--- src/rtl/light_pkg.sv ---
// light_pkg: light state encodings and default timing constants shared by the
// light controller blocks.
package light_pkg;
  typedef enum logic [5:0] {
    HG = 6'b001100,
    HY = 6'b010100,
    FG = 6'b100001,
    FY = 6'b100010
  } light_e;
  localparam int DEF_CW          = 8;
  localparam int DEF_SHORT_CYC   = 5;
  localparam int DEF_LONG_CYC    = 15;
  localparam int DEF_EMER_CYC    = 2;
  localparam int DEF_DEB_CYC     = 3;
  localparam int DEF_AMB_MAX_CYC = 200;
endpackage

--- src/rtl/light_timer_sched_sync_debounce.sv ---
// sync_debounce: 2-flop synchroniser followed by a run-length debouncer; dout
// follows the synced input once it has held a new value for DEB_CYC samples.
module sync_debounce #(
  parameter int DEB_CYC = 3
) (
  input  logic Clk,
  input  logic reset,
  input  logic din,
  output logic dout
);
  localparam int RW = $clog2(DEB_CYC + 1);
  logic s1, s2;
  logic [RW-1:0] run;
  always_ff @(posedge Clk)
    if (reset) begin
      s1   <= 1'b0;
      s2   <= 1'b0;
      run  <= '0;
      dout <= 1'b0;
    end else begin
      s1 <= din;
      s2 <= s1;
      if (s2 == dout) run <= '0;
      else if (run == RW'(DEB_CYC - 1)) begin
        dout <= s2;
        run  <= '0;
      end else run <= run + RW'(1);
    end
endmodule

--- src/rtl/light_timer_sched.sv ---
// light_timer_sched: interval timer, car-sensor debounce and ambulance latch feeding
// the light FSM. Define AMB_TIMEOUT_EN to let AMB clear itself after AMB_MAX_CYC cycles.
module light_timer_sched
  import light_pkg::*;
#(
  parameter int CW          = DEF_CW,
  parameter int SHORT_CYC   = DEF_SHORT_CYC,
  parameter int LONG_CYC    = DEF_LONG_CYC,
  parameter int EMER_CYC    = DEF_EMER_CYC,
  parameter int DEB_CYC     = DEF_DEB_CYC,
  parameter int AMB_MAX_CYC = DEF_AMB_MAX_CYC
) (
  input  logic          Clk,
  input  logic          reset,
  input  logic          ST,
  input  logic          car_raw,
  input  logic          amb_raw,
  input  logic          amb_clr,
  output logic          TS,
  output logic          TL,
  output logic          TSE,
  output logic          C,
  output logic          AMB,
  output logic [CW-1:0] cnt
);
  if (!(EMER_CYC >= 1 && EMER_CYC <= SHORT_CYC && SHORT_CYC < LONG_CYC &&
        LONG_CYC < 2**CW - 1 && DEB_CYC >= 1 && AMB_MAX_CYC >= 1)) begin : g_bad_params
    $error("light_timer_sched: illegal timing parameters");
  end
  localparam logic [CW-1:0] CMAX = '1;
  always_ff @(posedge Clk)
    if (reset || ST) cnt <= '0;
    else if (cnt != CMAX) cnt <= cnt + CW'(1);
  assign TS  = cnt >= CW'(SHORT_CYC);
  assign TL  = cnt >= CW'(LONG_CYC);
  assign TSE = cnt >= CW'(EMER_CYC);
  sync_debounce #(.DEB_CYC(DEB_CYC)) u_car (.Clk, .reset, .din(car_raw), .dout(C));
  logic amb_sync, amb_prev, amb_rise;
  sync_debounce #(.DEB_CYC(1)) u_amb (.Clk, .reset, .din(amb_raw), .dout(amb_sync));
  assign amb_rise = amb_sync & ~amb_prev;
  // a new request outranks a simultaneous clear
`ifdef AMB_TIMEOUT_EN
  logic [15:0] age;
  always_ff @(posedge Clk)
    if (reset) begin
      amb_prev <= 1'b0;
      AMB      <= 1'b0;
      age      <= '0;
    end else begin
      amb_prev <= amb_sync;
      if (amb_rise) begin
        AMB <= 1'b1;
        age <= '0;
      end else if (amb_clr || (AMB && age == 16'(AMB_MAX_CYC - 1))) AMB <= 1'b0;
      else if (AMB) age <= age + 16'd1;
    end
`else
  always_ff @(posedge Clk)
    if (reset) begin
      amb_prev <= 1'b0;
      AMB      <= 1'b0;
    end else begin
      amb_prev <= amb_sync;
      if (amb_rise) AMB <= 1'b1;
      else if (amb_clr) AMB <= 1'b0;
    end
`endif
endmodule

--- config.mk ---
export PLATFORM = ihp-sg13g2
export DESIGN_NAME = light_timer_sched
export DESIGN_NICKNAME = d
export VERILOG_FILES = /design/src/rtl/light_pkg.sv /design/src/rtl/light_timer_sched_sync_debounce.sv /design/src/rtl/light_timer_sched.sv
export SDC_FILE = /design/constraint.sdc
export NUM_CORES = 1
export LEC_CHECK = 0
export BUFFER_PORTS_ARGS = -buffer_cell sg13g2_buf_4
export CORE_AREA = 22 22 85 88
export CTS_BUF_LIST = sg13g2_buf_4 sg13g2_buf_8 sg13g2_buf_16
export CTS_CLUSTER_SIZE = 4
export DETAILED_ROUTE_END_ITERATION = 7
export DIE_AREA = 0 0 107 110
export PLACE_DENSITY = 0.56
export REMOVE_ABC_BUFFERS = 1
export SYNTH_ARGS = -nofsm -noshare
export SYNTH_HDL_FRONTEND = slang
export SYNTH_SLANG_ARGS = --single-unit
export TNS_END_PERCENT = 20
--- constraint.sdc ---
create_clock -name Clk -period 1.11 [get_ports Clk]
set_input_delay 0.111 -clock Clk [delete_from_list [all_inputs] [get_ports Clk]]
set_output_delay 0.111 -clock Clk [all_outputs]
set_load 0.05 [all_outputs]
# After elaboration in Yosys (flattened, before gate mapping)
# Cells that the tools add are included.
[word_totals]
register_bits = 19
latchBits = 0
ram_bits = 0
romBits = 0
in_bits = 6
output_inout_bits = 13
elab_cells = 34
mem_count = 0
[op_classes]
n_addsub = 3
n_mul = 0
div = 0
magnitude_cmp = 3
eq_ne = 4
shift = 0
mux = 2
bitwise_logic = 5
reduce_logical = 6
[ops]
columns = ["cell", "count"]
rows = [
  ["adder 8 x 1 -> 8 bit (second input constant)", 1],
  [">= comparator 8 x 2 -> 1 bit (second input constant)", 1],
  [">= comparator 8 x 3 -> 1 bit (second input constant)", 1],
  [">= comparator 8 x 4 -> 1 bit (second input constant)", 1],
  ["!= test 8 bit (second input constant)", 1],
  ["OR reduction 3 bit", 2],
  ["NOT 1 bit", 4],
  ["AND reduction 2 bit", 2],
  ["adder 2 x 1 -> 2 bit (second input constant)", 1],
  ["== test 1 bit", 2],
  ["== test 2 bit (second input constant)", 1],
  ["2-to-1 mux 1 bit", 2],
  ["nonzero test 2 bit", 1],
  ["adder 1 bit (second input constant)", 1],
  ["bitwise AND 1 bit", 1],
  ["logical OR 1 bit", 1],
]

# Longest topological paths before layout
# Gate-level depths: netlist (run 1).
[logic_depth]
depth_word = 3
ltp_mapped = 3
ltp_nobuf = 3

# By module
# A second synthesis (run 1) with hierarchy kept.
[unflattened]
cells_unflattened = 79
area_unflattened_um2 = 1504.1
[modules_own_cells]
columns = ["mod", "instances", "cells_per_inst", "area_per_inst_um2", "seq_area_each_um2"]
rows = [
  ["light_timer_sched", 1, 52, 883.6, 489.9],
  ["sync_debounce (u_car)", 1, 16, 361.1, 244.9],
  ["sync_debounce (u_amb)", 1, 11, 259.5, 196.0],
]

# Worst setup path after synthesis (run 1)
# Ideal clock, no wire load.
[synth_timing]
path_kind = "reg-to-output"
startpoint = "register cnt[4]"
endpoint = "output TS"
arrival_time_ns = 0.993
t_required_ns = 0.999
path_slack_ns = 0.006
stages_incl_launch_ff = 3
path_buffers = 0
cell_sequence = "dfrbpq_1 -> nor4_1 -> nand3b_1"
[synth_via]
elab_chain_cells = 1
[synth_rtl]
columns = ["element", "line", "rtl"]
rows = [
  ["start: declaration", "light_timer_sched.sv:24", "output logic [CW-1:0] cnt"],
  ["start signal: assignment", "light_timer_sched.sv:33", "else if (cnt != CMAX) cnt <= cnt + CW'(1);"],
  [">= comparator 8 x 3 -> 1 bit", "light_timer_sched.sv:34", "assign TS = cnt >= CW'(SHORT_CYC);"],
  ["end: declaration", "light_timer_sched.sv:19", "output logic TS,"],
]
# No other way between the ends.

# Worst setup path after layout (run 1)
[layout_timing]
startpoint = "register cnt[1]"
endpoint = "output TL"
[layout_via]
elab_chain_cells = 1
[layout_rtl]
columns = ["element", "line", "rtl"]
rows = [
  [">= comparator 8 x 4 -> 1 bit", "light_timer_sched.sv:35", "assign TL = cnt >= CW'(LONG_CYC);"],
  ["end: declaration", "light_timer_sched.sv:20", "output logic TL,"],
]
# No other way between the ends.

==> results.cfg, run 1 <==
[run_status]
outcome = complete, no violations

[global_route]
grt_pass1_wl_um = 3900
grt_max_degree = 9
grt_pass1_vias = 630
globalRouteOverflowTotal = 0
grt_usage = 0.0322
antenna_found_initial = 0

[route]
drc = 0
antenna_left = 0
first_pass_iters = 4
drt_wl_total_um = 2370
drt_iter0_drc = 18
vias = 565
wl_per_cell_um = 19.8
vias_per_cell = 4.71

[cells_and_area]
area_delta_synth_final_pct = 33.1
final_cells = 120
final_core_util = 0.485
fin_nets = 127
regArea_sq_um = 931
final_cell_mix = 23 x buf_4, 19 x dfrbpq_1, 19 x tiehi
multi_input_area_sq_um = 521
stdcell_area_sq_um = 1960
fill_cells = 240
drive_gt1_frac = 0.200
final_common_cell = buf_4
n_antenna_cell = 0

[floorplanning]
initial_core_util = 0.365
nWellTaps = 0
core_area_sq_um = 4040
die_area_sq_um = 11800
dieHeight_um = 110
die_x_um = 107
rows = 17
io-pin-count = 19

[sta]
finClkSkew_ns = 0.00462
tns_ns = 0
min_period_ns = 1.02
setup_viol = 0
final_hold_viol_count = 0
fmax_mhz = 983
rsz0062_at_grt = false
drv_fanout = 0
holdWs_ns = 0.0753
slew-limit-headroom = 0.913
setup_ws_ns = 0.0927
worst_pin_slew_ns = 0.219
drv_slew = 0
fin_crit_sh = 0.916

[logic_synthesis]
ys_seq_area_frac = 0.632
yosys_warnings = 1
ys_ff_latch = 19
yosysUniqueCellTypes = 22
synthesis.area_sq_um = 1470
syn_inst = 77
synth_ff_type = dfrbpq_1
avgSynthCellArea_sq_um = 19.1

[power]
powerDensity_nw_per_um2 = 670
combPwrFrac = 0.038
total_leakage_power_nw = 140
power.switching_uw = 185
vdd_drop_max_mv = 4.01
internal-power_mw = 1.13
clkPwrFrac = 0.243
switching_share = 0.141
finalPower_mw = 1.31
p_seq_frac = 0.719

[setup_path]
reg2reg_to = cnt[7]
reg2reg_slack_ns = 0.26
worst-endpoint-arrival_ns = 0.91
r2r_start = cnt[1]
end_kind = primary output
reg2reg_depth = 3
worst-setup-path-type = reg2out
start_kind = flop
cp_max_fo = 8
cp.required_ns = 1.00

[placed_design]
placedCellCount = 114
place.gp.congestion = 0.466
hpwl_um = 1870
place_ws_ns = 0.215
port_buffers = 18
placedInstanceArea_sq_um = 1870

[hold_path]
worst_hold_path.endpoint = u_amb.s1
min_path_cells = 2
hp-start = amb_raw
hp-class = in2reg

[cts]
ctsLongestPathBuffers = 2
htreeDepth = 2
root_buffer = buf_4
numClockSinks = 19
numCtsBuffers = 5
clkTransAtPathRegs_ns = 0.04
cts_hold_buf = 0
cts_tree = built
clk_latency_ns = 0.19

[run]
maxCapViolCount = 0
[final cells by class]
cell class | instances | share of cell area
clock buffers | 5 | 0.0370
clock inverters | 1 | 0.00278
inverters | 2 | 0.00555
multi-input cells | 53 | 0.265
flip-flops and latches | 19 | 0.475
tie cells | 20 | 0.0740
repair buffers | 20 | 0.141
[repair_timing]
action	4_1_cts	5_1_grt
setup buffers	0	0
endpoints found under the setup margin	0	3
gates resized for setup	0	1
[critical path, stage by stage (launching register included)]
cell and delay [ns]:
dfrbpq_1 0.26, nand4_1 0.24, nand2_1 0.09, buf_4 0.14
[power groups by stage]
stage	Clock [mW]	Combinational [mW]	Sequential, mW
3_5_place_dp	0	0.0501	0.956
5_1_grt	0.356	0.0556	0.945
3_3_place_gp	0	0.0496	0.956
2_1_floorplan	0	0.0201	0.961
4_1_cts	0.333	0.0501	0.945
6_report	0.319	0.0500	0.945
[cell usage after synthesis (2+ instances only)]
master | number | area, sq um
inv_1 | 2 | 10.9
nor2_1 | 4 | 29.0
o21ai_1 | 4 | 36.3
nand2b_1 | 3 | 27.2
dfrbpq_1 | 19 | 931
nand3_1 | 2 | 18.1
nor3_1 | 5 | 45.4
nand3b_1 | 2 | 25.4
and4_1 | 2 | 29.0
and2_1 | 3 | 27.2
nand2_1 | 4 | 29.0
nor4_1 | 3 | 32.7
nor2b_1 | 8 | 72.6
a21oi_1 | 8 | 72.6
[flip-flops by register name (all words and copies together) (netlist names)]
register	flops
amb_prev	1
u_car.dout	1
cnt	8
u_car.s2	1
u_amb.dout	1
u_amb.s1	1
u_car.run	2
u_car.s1	1
AMB	1
u_amb.run	1
u_amb.s2	1
[how the worst max path moves through the flow]
stage / start / end / slack (ns) / cells after the start
finish: cnt[1] / TL / 0.09 / 3
global route: cnt[2] / TL / 0.003 / 3
CTS: cnt[4] / TS / 0.003 / 3
detailed placement: cnt[4] / TS / 0.22 / 3
global placement: cnt[4] / TSE / 0.24 / 3
floorplan: cnt[4] / TS / 0.006 / 2
[cells by family (layout without fill, tap and decap cells)]
family	count (synthesis)	count (layout)	synth area share
AND/OR/NAND/NOR	39	39	0.250
flip-flops	19	19	0.632
AO/OA/AOI/OAI	12	12	0.0739
buffers and inverters	3	28	0.0123
other	2	20	0.00985
XOR/XNOR	1	1	0.00985
multiplexers	1	1	0.0123
[layer usage]
metal / global-route usage / wire length (um) / vias up
Metal1: - / - / 348
Metal4: 0 / 34 / 0
Metal3: 0.0443 / 856 / 6
Metal2: 0.0895 / 1480 / 211
Metal5: 0 / 0 / -
Power figures use the tool's default switching activity.
==> inputs of run 2 (changes only) <==
--- a/config.mk
+++ b/config.mk
@@ -11,8 +11,8 @@
 export CTS_CLUSTER_SIZE = 4
 export DETAILED_ROUTE_END_ITERATION = 7
 export DIE_AREA = 0 0 107 110
+export GPL_ROUTABILITY_DRIVEN = 0
 export PLACE_DENSITY = 0.56
-export REMOVE_ABC_BUFFERS = 1
 export SYNTH_ARGS = -nofsm -noshare
 export SYNTH_HDL_FRONTEND = slang
 export SYNTH_SLANG_ARGS = --single-unit
==> results.cfg, run 2 (same netlist as run 1, synthesis figures left out) <==
[sta]
fmax_mhz = 974
rsz0062_at_grt = false
setup_ws_ns = 0.0835
drv_slew = 0
final_hold_viol_count = 0
finClkSkew_ns = 0.00200
slew-limit-headroom = 0.911
fin_crit_sh = 0.925
min_period_ns = 1.03
tns_ns = 0
drv_fanout = 0
setup_viol = 0
worst_pin_slew_ns = 0.223

[setup_path]
start_kind = flop
worst-setup-path-type = reg2out
cp_top_family = simple AND/OR/NAND/NOR gates
cp_max_fo = 8
worst-endpoint-arrival_ns = 0.92
cp.required_ns = 1.00
crit_chain = nand4_1 > nand2_1 > buf_4
max_stage_delay_ns = 0.26
path_buf_inv = 1
crit_path_top_delay_cell = dfrbpq_1
end_kind = primary output

[cts]
post-cts-setup-buffers = 0
root_buffer = buf_4
cts_tree = built
clkTransAtPathRegs_ns = 0.04
ctsLongestPathBuffers = 2
clk_latency_ns = 0.19
htreeDepth = 2
numCtsBuffers = 5
numClockSinks = 19

[run_status]
outcome = complete, no violations

[global_route]
grt_max_degree = 9
grt_pass1_wl_um = 3590
globalRouteOverflowTotal = 0
grt_usage = 0.0300
grt_pass1_vias = 615
antenna_found_initial = 0

[power]
switching_share = 0.140
p_seq_frac = 0.720
internal-power_mw = 1.13
powerDensity_nw_per_um2 = 672
vdd_drop_max_mv = 2.95
combPwrFrac = 0.037
total_leakage_power_nw = 142
power.switching_uw = 184
clkPwrFrac = 0.243

[floorplanning]
initial_core_util = 0.365
nWellTaps = 0
rows = 17
die_x_um = 107
dieHeight_um = 110
core_area_sq_um = 4040
die_area_sq_um = 11800
io-pin-count = 19

[route]
first_pass_iters = 4
vias = 601
drc = 0
vias_per_cell = 5.05
drt_wl_total_um = 2210
drt_iter0_drc = 7
wl_per_cell_um = 18.6
antenna_left = 0

[cells_and_area]
n_antenna_cell = 0
largest_register_ffs = 8
top_regs = cnt x8, u_car.run x2
final_core_util = 0.484
fin_nets = 126
drive_gt1_frac = 0.202
area_delta_synth_final_pct = 32.6
regMostFlops = cnt
final_common_cell = buf_4
stdcell_area_sq_um = 1950
final_cell_mix = 23 x buf_4, 19 x dfrbpq_1, 19 x tiehi

[placed_design]
place_ws_ns = 0.246
placedInstanceArea_sq_um = 1870
hpwl_um = 1720
port_buffers = 18

[run]
maxCapViolCount = 0

[hold_path]
hp-class = in2reg
-- run 2: changes by cell type in the layout (fill, tap and decap cells not counted) --
cell and change:
buf_1 -1
-- run 2: timing repair --
| item | CTS | global route |
|---|---|---|
| endpoints found under the setup margin | 0 | 2 |
| resized for setup | 0 | 1 |
| hold buffers | 0 | 0 |
-- run 2: cell type report --
cell class / instances / area [sq um]
Tie cell: 20 / 145
Fill cell: 236 / 2090
Multi-Input combinational cell: 53 / 521
Sequential cell: 19 / 931
Clock inverter: 1 / 5.44
Inverter: 2 / 10.9
Clock buffer: 5 / 72.6
Timing Repair Buffer: 19 / 269
-- run 2: worst paths after layout --
path             from       end  slack [ns]  cells after the start
min             reset  u_car.s2        0.07                      2
min reg2reg  u_car.s1  u_car.s2        0.26                      1
max reg2reg    cnt[1]    cnt[7]        0.26                      3
max            cnt[1]        TL        0.08                      3
-- run 2: power by group through the flow --
stage	clock network [mW]	logic, mW	registers (mW)
6_report	0.319	0.0486	0.946
5_1_grt	0.353	0.0540	0.946
4_1_cts	0.331	0.0490	0.945
3_5_place_dp	0	0.0488	0.956
3_3_place_gp	0	0.0486	0.956
2_1_floorplan	0	0.0226	0.961
-- run 2: per-layer routing --
layer	routed length [um]	track usage
Metal2	1170	0.0703
Metal3	1030	0.0516
Metal4	11	0
Metal5	0	0
-- run 2: stage by stage --
| step | power [mW] | hold WS, ns | cells |
|---|---|---|---|
| after floorplan | 0.984 | 0.201 | 95 |
| after global placement | 1.00 | 0.247 | 113 |
| after detailed placement | 1.00 | 0.248 | 113 |
| after CTS | 1.32 | 0.0672 | 119 |
| after global routing | 1.35 | 0.0637 | 119 |
| final | 1.31 | 0.0691 | 119 |
==> inputs of run 3 (changes only) <==
--- a/config.mk
+++ b/config.mk
@@ -6,13 +6,15 @@
 export NUM_CORES = 1
 export LEC_CHECK = 0
 export BUFFER_PORTS_ARGS = -buffer_cell sg13g2_buf_4
+export CELL_PAD_IN_SITES_DETAIL_PLACEMENT = 1
+export CELL_PAD_IN_SITES_GLOBAL_PLACEMENT = 1
 export CORE_AREA = 22 22 85 88
 export CTS_BUF_LIST = sg13g2_buf_4 sg13g2_buf_8 sg13g2_buf_16
 export CTS_CLUSTER_SIZE = 4
 export DETAILED_ROUTE_END_ITERATION = 7
 export DIE_AREA = 0 0 107 110
 export GPL_ROUTABILITY_DRIVEN = 0
-export PLACE_DENSITY = 0.56
+export PLACE_DENSITY = 0.68
 export SYNTH_ARGS = -nofsm -noshare
 export SYNTH_HDL_FRONTEND = slang
 export SYNTH_SLANG_ARGS = --single-unit
==> results.cfg, run 3 (same netlist as run 1, synthesis figures left out) <==
[run]
maxCapViolCount = 0

[setup_path]
path_buf_inv = 1
reg2reg_depth = 5
worst-endpoint-arrival_ns = 0.88
cp_top_family = simple AND/OR/NAND/NOR gates
r2r_start = cnt[0]
reg2reg_slack_ns = 0.27
critical_path_depth = 3
end_kind = primary output
cp_max_fo = 6
worst-setup-path-type = reg2out
reg2reg_to = cnt[6]
startpoint = cnt[7]
crit_chain = nor4_2 > nand3b_1 > buf_4
crit_path_top_delay_cell = dfrbpq_1
cp.required_ns = 1.00
max_stage_delay_ns = 0.23
start_kind = flop

[hold_path]
min_path_cells = 2
worst_hold_path.endpoint = u_amb.s1
hp-start = reset
hp-class = in2reg

[floorplanning]
io-pin-count = 19
rows = 17
nWellTaps = 0
die_x_um = 107
core_area_sq_um = 4040
dieHeight_um = 110
die_area_sq_um = 11800
initial_core_util = 0.365

[cts]
htreeDepth = 2
ctsLongestPathBuffers = 2
clk_latency_ns = 0.18
numCtsBuffers = 5
root_buffer = buf_4
cts_tree = built
numClockSinks = 19
clkTransAtPathRegs_ns = 0.04

[power]
finalPower_mw = 1.31
total_leakage_power_nw = 129
vdd_drop_max_mv = 4.16
powerDensity_nw_per_um2 = 667

[placed_design]
placedCellCount = 113
hpwl_um = 1960
port_buffers = 18
placedInstanceArea_sq_um = 1870

[run_status]
outcome = complete, no violations

[cells_and_area]
final_common_cell = buf_4
fin_nets = 128
regMostFlops = cnt
fill_cells = 272
area_delta_synth_final_pct = 33.7
n_antenna_cell = 0
final_cell_mix = 23 x buf_4, 19 x dfrbpq_1, 19 x tiehi
largest_register_ffs = 8
drive_gt1_frac = 0.207
final_cells = 121
stdcell_area_sq_um = 1970
top_regs = cnt x8, u_car.run x2

[global_route]
busiest_layer = Metal2
grt_pass1_wl_um = 4180
grt_use_metal4 = 0
antenna_found_initial = 0
grt_pass1_vias = 679
grt_usage = 0.0335
grt_max_degree = 9
grtUsagemetal2 = 0.0915
globalRouteOverflowTotal = 0
grt_use_metal3 = 0.0475

[route]
vias = 601
drt_wl_total_um = 2520
wl_per_cell_um = 20.8
antenna_left = 0
drc = 0
drt_iter0_drc = 19
first_pass_iters = 4
vias_per_cell = 4.97

[sta]
setup_viol = 0
holdWs_ns = 0.0690
slew-limit-headroom = 0.934
fin_crit_sh = 0.891
fmax_mhz = 1010
min_period_ns = 0.989
worst_pin_slew_ns = 0.165
tns_ns = 0
rsz0062_at_grt = false
drv_slew = 0
finClkSkew_ns = 0.00159
final_hold_viol_count = 0
drv_fanout = 0
-- run 3: area by class of cell --
cell class / instances / area [sq um] / area share
Clock buffer: 5 / 72.6 / 0.0368
Timing Repair Buffer: 21 / 285 / 0.145
Clock inverter: 1 / 5.44 / 0.00276
Sequential cell: 19 / 931 / 0.472
Inverter: 2 / 10.9 / 0.00552
Multi-Input combinational cell: 53 / 521 / 0.264
Tie cell: 20 / 145 / 0.0737
-- run 3: through the flow --
step	setup WS [ns]	utilization
5_1_grt	0.0553	0.488
3_3_place_gp	0.248	0.462
4_1_cts	0.0201	0.481
6_report	0.121	0.488
3_5_place_dp	0.232	0.462
2_1_floorplan	0.00650	-
-- run 3: worst register-to-register path, stage delays in order, from the launching register on --
cell and delay (ns):
dfrbpq_1 0.26, nand4_1 0.13, buf_2 0.12, buf_1 0.07
nor3_1 0.10, nor3_1 0.05
-- run 3: routing by layer --
layer | wire, um | part of all wire
Metal4 | 6 | 0.0024
Metal3 | 992 | 0.39
Metal5 | 0 | 0
Metal2 | 1520 | 0.60
-- run 3: report_power, final --
part | switching (mW) | total (mW) | internal, mW
clock network | 0.151 | 0.319 | 0.168
logic | 0.0281 | 0.0498 | 0.0216
registers | 0.00653 | 0.946 | 0.939
total | 0.186 | 1.31 | 1.13
-- run 3: worst max path at each step --
stage | to
after floorplan | TS
after global placement | TSE
after detailed placement | TS
after CTS | TS
after global routing | TSE
final | TSE
-- run 3: repair_timing --
item | 4_1_cts | 5_1_grt
hold buffers | 0 | 0
setup endpoints to repair | 0 | 3
resized for setup | 0 | 1
setup buffers | 0 | 2
